File: config.mk
export PLATFORM = asap7
export DESIGN_NAME = truth_table_lut
export DESIGN_NICKNAME = d
export VERILOG_FILES = /design/src/rtl/truth_table_lut.sv
export SDC_FILE = /design/constraint.sdc
export NUM_CORES = 1
export LEC_CHECK = 0
export BUFFER_PORTS_ARGS = -buffer_cell BUFx2_ASAP7_75t_R
export CAP_MARGIN = 30
export CORE_MARGIN = 1
export CORE_UTILIZATION = 45
export CORNER = BC
export DETAILED_ROUTE_END_ITERATION = 6
export GPL_TIMING_DRIVEN = 0
export PLACE_DENSITY = 0.7
export REMOVE_ABC_BUFFERS = 1
export SLEW_MARGIN = 10
export SYNTH_ARGS = -nofsm -noshare
export SYNTH_HDL_FRONTEND = slang
export SYNTH_SLANG_ARGS = --single-unit
File: constraint.sdc
# times in ps, capacitances in fF
create_clock -name clk -period 170 [get_ports clk]
set_input_delay 17 -clock clk [delete_from_list [all_inputs] [get_ports clk]]
set_output_delay 17 -clock clk [all_outputs]
set_load 0.5 [all_outputs]
File: src/rtl/truth_table_lut.sv
// Run-time programmable N_IN-input truth table with serial atomic load and
// an exhaustive row sweep. Row r selects table_q[W-1-r] (MSB is row 0).
//
//   state   | meaning
//   --------+---------------------------------------------------------
//   S_IDLE  | evaluate in_valid requests, accept cfg_start / sweep_start
//   S_LOAD  | shift serial bits into shadow, commit on the W-th bit
//   S_SWEEP | present one table row per cycle, idx 0..W-1
module truth_table_lut #(
  parameter int          N_IN        = 3,
  parameter logic [63:0] RESET_TABLE = 64'hA1,
  localparam int         W           = 1 << N_IN
) (
  input  logic            clk,
  input  logic            rst_n,
  input  logic [N_IN-1:0] in,
  input  logic            in_valid,
  output logic            out,
  output logic            out_valid,
  input  logic            cfg_start,
  input  logic            cfg_bit,
  input  logic            cfg_bit_valid,
  output logic            cfg_done,
  input  logic            sweep_start,
  output logic            sweep_valid,
  output logic [N_IN-1:0] sweep_idx,
  output logic            sweep_out,
  output logic            sweep_last,
  output logic            busy,
  output logic [W-1:0]    table_q
);

  localparam logic [W-1:0] RESET_W = RESET_TABLE[W-1:0];

  typedef enum logic [1:0] {S_IDLE, S_LOAD, S_SWEEP} state_t;

  state_t          state;
  logic [W-1:0]    shadow;
  logic [N_IN-1:0] bit_cnt;
  logic [W-1:0]    shadow_next;
  logic [N_IN-1:0] idx_next;

  assign shadow_next = {shadow[W-2:0], cfg_bit};
  assign idx_next    = sweep_idx + N_IN'(1);

  // W-1-r equals the bitwise complement of r, so ~row is the table bit index.
  always_ff @(posedge clk or negedge rst_n) begin
    if (!rst_n) begin
      state       <= S_IDLE;
      table_q     <= RESET_W;
      shadow      <= '0;
      bit_cnt     <= '0;
      out         <= 1'b0;
      out_valid   <= 1'b0;
      cfg_done    <= 1'b0;
      sweep_valid <= 1'b0;
      sweep_idx   <= '0;
      sweep_out   <= 1'b0;
      sweep_last  <= 1'b0;
      busy        <= 1'b0;
    end else begin
      out_valid <= 1'b0;
      cfg_done  <= 1'b0;
      case (state)
        S_IDLE: begin
          if (in_valid) begin
            out       <= table_q[~in];
            out_valid <= 1'b1;
          end
          if (cfg_start) begin
            state   <= S_LOAD;
            busy    <= 1'b1;
            bit_cnt <= '0;
            shadow  <= '0;
          end else if (sweep_start) begin
            state       <= S_SWEEP;
            busy        <= 1'b1;
            sweep_valid <= 1'b1;
            sweep_idx   <= '0;
            sweep_out   <= table_q[W-1];
            sweep_last  <= 1'b0;
          end
        end
        S_LOAD: begin
          if (cfg_start) begin
            bit_cnt <= '0;
            shadow  <= '0;
          end else if (cfg_bit_valid) begin
            shadow  <= shadow_next;
            bit_cnt <= bit_cnt + N_IN'(1);
            if (&bit_cnt) begin
              table_q  <= shadow_next;
              cfg_done <= 1'b1;
              busy     <= 1'b0;
              state    <= S_IDLE;
            end
          end
        end
        S_SWEEP: begin
          if (sweep_last) begin
            state       <= S_IDLE;
            busy        <= 1'b0;
            sweep_valid <= 1'b0;
            sweep_last  <= 1'b0;
            sweep_idx   <= '0;
            sweep_out   <= 1'b0;
          end else begin
            sweep_idx  <= idx_next;
            sweep_out  <= table_q[~idx_next];
            sweep_last <= &idx_next;
          end
        end
        default: state <= S_IDLE;
      endcase
    end
  end

endmodule

==> results of run 1 <==
cells by family (layout without fill, tap and decap cells):
group,count (synthesis),after routing
AOI/OAI and AO/OA,49,49
other,1,30
buffers and inverters,36,83
xor gates and xnor gates,1,1
and+or+nand+nor,38,38
DFF,30,30
Yosys cell counts, types with 3 or more instances:
cell type     n
DFFASRHQNx1  30
INVx1        27
OA21x2       16
NAND2x1      14
AO21x1       12
OAI22x1       8
AND2x2        6
OA211x2       5
OR3x1         5
AND3x1        4
BUFx2         3
NOR2x1        3
OAI21x1       3
state kept, by name, summed over array words and instances (netlist names):
name and flops:
sweep_valid 1, table_q 8, busy 1, sweep_idx 3, sweep_last 1, sweep_out 1
bit_cnt 3, out 1, state 2, cfg_done 1, shadow 7, out_valid 1
per-stage QoR:
step / hold WS, ps / cells / instance area (um^2) / TNS (ps) / total power [mW]
6_report: 2.124 / 283 / 29.15 / 0 / 0.6098
2_1_floorplan: -8.792 / 177 / 23.15 / -375.3 / 0.3567
3_5_place_dp: 31.59 / 256 / 26.64 / -611.4 / 0.4047
4_1_cts: 2.038 / 275 / 28.45 / -0.7279 / 0.6114
3_3_place_gp: 31.33 / 256 / 26.64 / -612.0 / 0.4027
5_1_grt: 1.894 / 283 / 29.15 / 0 / 0.6280
report_power, final:
part           internal [mW]  switching, mW  total [mW]
Clock                  0.113         0.0933       0.206
Sequential             0.223         0.0257       0.249
Combinational         0.0842         0.0707       0.155
final cells by class:
cell class | count | area [um^2]
clock buffers | 8 | 0.8456
fillers | 295 | 20.51
inverters | 29 | 1.414
multi-input cells | 88 | 9.113
flip-flops and latches | 30 | 11.37
well taps | 52 | 1.516
tie cells | 30 | 1.312
repair buffers | 45 | 3.485
repair inverters | 1 | 0.08748
per-layer routing:
metal	track usage	share of wire
M2	0.1320	0.33
M3	0.1409	0.53
M4	0.02775	0.092
M5	0.02470	0.038
M6	0	0
M7	0	0
repair_timing:
item,CTS,global route
setup buffers,7,7
endpoints found under the hold margin,30,0
hold buffers,4,0
pin swaps,1,2
endpoints found under the setup margin,21,1
gates resized for setup,3,0
gates cloned,0,1
worst reg2reg max path, stage by stage (launching register included):
cell and delay [ps]:
DFFASRHQNx1 53, INVx4 9, OR4x2 33, OR2x6 25, INVx8 9, AND2x2 15, AO21x1 11
final timing paths:
check	to	slack, ps	from	cells after the start
max	table_q[0]	2	state[1]	6
min	sweep_valid	2	rst_n	2
max reg2reg	table_q[0]	2	state[1]	6
min reg2reg	shadow[6]	41	shadow[6]	1
max in group asynchronous	table_q[5]	117	rst_n	2
min in group clk	shadow[0]	2	cfg_bit	4
==> impl_metrics.yaml, run 1 <==
die:
  initial_core_util: 0.4580
  ios: 28
  core_um2: 49.66
  die_h_um: 9.109
  die_w_um: 9.109
  dieArea_um2: 82.97
  row_count: 26
logic_synthesis:
  synthAdderAreaFrac: 0
  synth-xor-area-share: 0.007051
  syn_area_um2: 22.75
  ys.flop_type: "DFFASRHQNx1"
  synthTopCellsByArea: "DFFASRHQNx1, OA21x2, NAND2x1, INVx1, OAI22x1"
  netlist.area_leader.share: 0.5000
  yosysSeqAreaShare: 0.5000
  synth_warnings: 1
  synth_comb_area_leader: "compound AO/OA/AOI/OAI gates"
  synth-simple-area-share: 0.1526
  yosysUniqueCellTypes: 28
  syn_inst: 155
  ys_ff_latch: 30
  yosysTopAreaCell: "DFFASRHQNx1"
  synthArstFlopShare: 1.000
  synth_compound_area_frac: 0.2404
  post_synth.cell_area_avg_um2: 0.1467
cts:
  cts.clk_slew.worst_paths_ps: 23
  clkSinkCount: 30
  cts_buffers: 5
  clockRootBuffer: "BUFx2"
  cts_buffer_depth: 2
  tritoncts: "done"
  clkLatencyLatePin_ps: 37
  htreeDepth: 2
layout:
  layout_commonest_cell: "BUFx2"
  post-route-util: 0.5869
  antenna_cells_inserted: 0
  post_route_cells_drive_above_1_share: 0.3810
  area_delta_synth_final_pct: 28.14
  fin_nets: 240
  final_cell_mix: "BUFx2, DFFASRHQNx1, TIEHIx1"
global_route:
  grt_max_degree: 31
  grt_use_total: 0.06680
  grt-ovfl-total: 0
  grt_first_pass_wirelength_um: 670
  first_global_vias: 1566
status:
  status: "finished clean"
timing:
  rsz0062_at_grt: "no"
  slew_headroom: 0.6805
  drv_slew: 0
  hold_violations: 0
  finalSetupViolCount: 0
  setup_slack_ps: 2.147
  min_period_over_period: 0.9874
  finalWorstPathRequiredPeriod_ps: 167.9
  max_freq_mhz: 5958
  fin_skew_ps: 3.277
  worstMarginPinSlew_ps: 102.2
routing:
  drt-vias-per-instance: 5.813
  dr_total_vias: 1645
  wire_per_inst_um: 1.498
  wl_m3_um: 225
  drt_pass1_iterations: 2
  m4WireLength_um: 39
  antenna_left: 0
  wl_m2_um: 142
  route.detailed.drc: 0
  wl_um: 424
  drt_iter0_markers: 14
pwr:
  power_density_nw_per_um2: 20920
  ir_worst_vdd_v: 0.003263
  power.leakage_nw: 15.00
place:
  pre_cts_ws_ps: -61.36
  dp_hpwl_um: 305.3
  numPortBuffers: 27
  gp_congestion: 0.5157
setup_path:
  slowest_stage: "DFFASRHQNx1"
  path_max_fanout: 8
  crit_buf_inv: 2
  cp_top_family: "simple AND/OR/NAND/NOR gates"
  worstSetupStartpointType: "register"
  crit_type: "register to register"
  cp.arrival_ps: 192
  worstSetupEndpointType: "register"
  slowest_delay_ps: 53
  path_cells: "INVx4 -> OR4x2 -> OR2x6 -> INVx8 -> AND2x2 -> AO21x1"
  crit_required_ps: 194
min_path:
  min_path_type: "input pin to async pin"
flow_run:
  drv_cap: 0
(Power assumes the default switching activity.)
==> run 2: changes to the inputs <==
Settings changed: RECOVER_POWER set to 50, SKIP_CTS_REPAIR_TIMING set to 1.
==> run 2 against run 1 <==
  * The run now ends with negative setup slack unresolved
  * Sequential power about the same
  * Via count up 2.7%
  * First-iteration DRC count up 110%
  * Largest power group unchanged
==> impl_metrics.yaml, run 2 (same netlist as run 1, synthesis figures left out) <==
status:
  status: "complete, but fails checks"
  violations: "negative setup slack"
layout:
  stdcell_count: 284
  area_delta_synth_final_pct: 29.36
  largest_registers: "table_q: 8 flops, shadow: 7 flops"
  seq_area_um2: 11.37
  final_cell_mix: "BUFx2, DFFASRHQNx1, TIEHIx1"
  antenna_cells_inserted: 0
  fin_nets: 241
  multi_input_area_um2: 9.229
  post_route_cells_drive_above_1_share: 0.3922
  largest_register_ffs: 8
  layout_commonest_cell: "BUFx2"
  regMostFlops: "table_q"
  fill_cells: 294
cts:
  cts_buffer_depth: 2
  tritoncts: "done"
  clkSinkCount: 30
  clockRootBuffer: "BUFx2"
  htreeDepth: 2
  cts.clk_slew.worst_paths_ps: 22
  cts_buffers: 5
  clkLatencyLatePin_ps: 37
pwr:
  power.leakage_nw: 15.40
  ir_worst_vdd_v: 0.003424
  power_density_nw_per_um2: 20700
routing:
  wl_um: 418
  drt-vias-per-instance: 5.947
  dr_total_vias: 1689
  wire_per_inst_um: 1.472
  route.detailed.drc: 0
  m4WireLength_um: 39
  wl_m3_um: 218
  wl_m2_um: 142
  drt_pass1_iterations: 2
  drt_iter0_markers: 30
  antenna_left: 0
timing:
  max_freq_mhz: 5820
  timing.hold.ws_ps: 2.978
  fin_setup_tns_ps: -4.201
  finalWorstPathRequiredPeriod_ps: 171.8
  setup_slack_ps: -1.832
  min_period_over_period: 1.011
  slew_headroom: 0.6810
  hold_violations: 0
  fin_skew_ps: 3.082
  finalSetupViolCount: 5
  rsz0062_at_grt: "yes"
  drv_slew: 0
  worstMarginPinSlew_ps: 102.1
setup_path:
  reg2reg_depth: 6
  crit_required_ps: 194
  worstSetupStartpointType: "register"
  crit_type: "register to register"
  worstSetupEndpointType: "register"
  cp.arrival_ps: 196
  path_max_fanout: 8
die:
  dieArea_um2: 82.97
  ios: 28
  die_w_um: 9.109
  core_um2: 49.66
  row_count: 26
  die_h_um: 9.109
  initial_core_util: 0.4580
place:
  dp_hpwl_um: 305.3
  numPortBuffers: 27
  pre_cts_ws_ps: -61.36
  place_inst: 256
  gp_congestion: 0.5157
global_route:
  grt-ovfl-total: 0
  grt_use_total: 0.06434
  grt_max_degree: 31
  grt_first_pass_wirelength_um: 645
  first_global_vias: 1509
min_path:
  min_path_type: "input pin to register"
  hold_depth: 4
flow_run:
  drv_cap: 0
-- run 2: changes by cell type in the layout (fill, tap and decap cells not counted) --
cell / change
AND2x4: +1
NAND2x2: +1
INVx2: +1
NAND2x1: -1
BUFx6f: +1
INVx1: -1
AND2x2: -1
-- run 2: worst max-delay path: stages (launching register included) --
cell	delay, ps
DFFASRHQNx1	54
INVx4	8
OR4x2	36
OR2x6	27
INVx8	8
AND2x4	13
AO21x1	11
-- run 2: report_power, final --
| part | total [mW] | switching, mW | leakage [nW] | internal (mW) |
|---|---|---|---|---|
| Clock | 0.204 | 0.0911 | 0.641 | 0.113 |
| Combinational | 0.156 | 0.0710 | 11.5 | 0.0853 |
| Sequential | 0.249 | 0.0260 | 3.24 | 0.223 |
| Total | 0.609 | 0.188 | 15.4 | 0.421 |
-- run 2: final cells by class --
class | instances | area share
timing repair buffer | 46 | 0.1234
sequential | 30 | 0.3865
clock buffer | 8 | 0.02874
timing repair inverter | 1 | 0.002973
tie | 30 | 0.04460
tap | 52 | 0.05154
multi-input combinational | 88 | 0.3137
inverter | 29 | 0.04856
-- run 2: worst paths after layout --
| path | endpoint | slack [ps] | startpoint |
|---|---|---|---|
| worst max register to register | table_q[0] | -2 | state[1] |
| worst min-delay path | shadow[0] | 3 | cfg_bit |
| min in group asynchronous | sweep_valid | 3 | rst_n |
| worst max-delay path | table_q[0] | -2 | state[1] |
| max in group asynchronous | table_q[5] | 117 | rst_n |
| worst min register to register | shadow[6] | 40 | shadow[6] |
-- run 2: stage by stage --
step | area (um^2) | util | power [mW]
global placement | 26.64 | 0.5364 | 0.4027
CTS | 27.48 | 0.5534 | 0.6062
global route | 29.42 | 0.5925 | 0.6304
floorplan | 23.15 | - | 0.3567
finish | 29.42 | 0.5925 | 0.6092
detailed placement | 26.64 | 0.5364 | 0.4047
-- run 2: metal layers --
metal  vias to the layer above  part of all wire  track usage
M2                         929              0.34       0.1292
M1                         637                 -            -
M4                          23             0.093      0.02775
M6                           0                 0            0
M3                         100              0.52       0.1325
M5                           0             0.041      0.02470
M7                           -                 0            0
==> run 3: changes to the inputs <==
Settings changed: CORE_UTILIZATION 45 to 51, PLACE_DENSITY 0.7 to 0.77.
==> run 3 against run 2 <==
  * Clock power shrank 27%
  * Critical path depth grew 1
  * Die area shrank 9.2%
  * Count of clock-buffer cells in the layout shrank 2
  * Worst setup slack gained 1.1 ps
  * The run still ends with negative setup slack unresolved
==> impl_metrics.yaml, run 3 (same netlist as run 1, synthesis figures left out) <==
status:
  status: "complete, but fails checks"
  violations: "negative setup slack"
die:
  row_count: 24
  die_h_um: 8.678
  dieArea_um2: 75.31
  initial_core_util: 0.5285
  core_um2: 43.04
  ios: 28
  die_w_um: 8.678
layout:
  seq_area_um2: 11.37
  finalInstanceArea_um2: 29.09
  final_cell_mix: "BUFx2, DFFASRHQNx1, TIEHIx1"
  post_route_cells_drive_above_1_share: 0.3853
  largest_registers: "table_q: 8 flops, shadow: 7 flops"
  antenna_cells_inserted: 0
  area_delta_synth_final_pct: 27.88
  fill_cells: 242
  largest_register_ffs: 8
  multi_input_area_um2: 9.171
  fin_nets: 242
  post-route-util: 0.6758
  layout_commonest_cell: "BUFx2"
  regMostFlops: "table_q"
routing:
  wl_um: 423
  wl_m2_um: 142
  wl_m3_um: 223
  route.detailed.drc: 0
  antenna_left: 0
  drt_pass1_iterations: 2
  drt-vias-per-instance: 5.982
  m4WireLength_um: 36
  drt_iter0_markers: 38
  wire_per_inst_um: 1.516
  dr_total_vias: 1669
cts:
  cts.clk_slew.worst_paths_ps: 19
  clkSinkCount: 30
  clockRootBuffer: "BUFx2"
  cts_buffer_depth: 2
  htreeDepth: 2
  tritoncts: "done"
  clkLatencyLatePin_ps: 36
  cts_buffers: 5
place:
  place_area_um2: 26.52
  numPortBuffers: 27
  gp_congestion: 0.5335
  dp_hpwl_um: 309.1
setup_path:
  reg2reg_depth: 7
  cp.arrival_ps: 194
  path_max_fanout: 7
  crit_type: "register to register"
  worstSetupEndpointType: "register"
  crit_required_ps: 193
  worstSetupStartpointType: "register"
timing:
  setup_slack_ps: -0.7816
  drv_slew: 0
  fin_setup_tns_ps: -0.7816
  worstMarginPinSlew_ps: 97.59
  rsz0062_at_grt: "yes"
  finalWorstPathRequiredPeriod_ps: 170.8
  max_freq_mhz: 5855
  hold_violations: 0
  slew_headroom: 0.6950
  fin_skew_ps: 2.469
  min_period_over_period: 1.005
  finalSetupViolCount: 1
flow_run:
  drv_cap: 0
global_route:
  grt_first_pass_wirelength_um: 661
  grt_max_degree: 31
  grt_use_total: 0.06935
  first_global_vias: 1474
  grt-ovfl-total: 0
pwr:
  power_density_nw_per_um2: 19040
  ir_worst_vdd_v: 0.003459
  power_uw: 553.9
  power.leakage_nw: 15.36
min_path:
  hold_depth: 4
  min_path_type: "input pin to register"
run 3: critical path, stage by stage (launching register included):
cell and delay, ps:
DFFASRHQNx1 41, BUFx3 18, INVx4 6, OR4x2 31, OR2x6 25, INVx8 8, AND2x4 13, AO21x1 10
run 3: path summary, 6_finish.rpt:
kind	from	end	slack, ps
worst max-delay path	state[1]	table_q[0]	-0.8
worst min-delay path	cfg_bit	shadow[0]	4
worst max register to register	state[1]	table_q[0]	-0.8
worst min register to register	shadow[6]	shadow[6]	41
max in group asynchronous	rst_n	table_q[0]	118
min in group asynchronous	rst_n	out_valid	7
run 3: cell type report:
class | count | share of cell area
clock buffer | 6 | 0.01855
timing repair inverter | 1 | 0.003008
sequential | 30 | 0.3910
timing repair buffer | 47 | 0.1298
inverter | 29 | 0.04912
tap | 48 | 0.04812
multi-input combinational | 88 | 0.3153
tie | 30 | 0.04511
run 3: report_power, final:
group	switching, mW	internal [mW]	total [mW]
combinational	0.0713	0.0852	0.156
clock	0.0820	0.0659	0.148
sequential	0.0260	0.223	0.250
run 3: layer usage:
| layer | part of all wire | global-route usage |
|---|---|---|
| M7 | 0 | 0 |
| M6 | 0 | 0 |
| M5 | 0.047 | 0.03111 |
| M4 | 0.085 | 0.02809 |
| M3 | 0.53 | 0.1468 |
| M2 | 0.34 | 0.1327 |
run 3: per-stage QoR:
step | std cells | setup WS, ps | hold WS [ps]
finish | 279 | -0.7816 | 4.013
global route | 279 | -4.673 | 2.487
CTS | 258 | -63.78 | -9.105
detailed placement | 252 | -60.27 | 31.85
global placement | 252 | -58.68 | 31.19
floorplan | 177 | -46.12 | -8.792
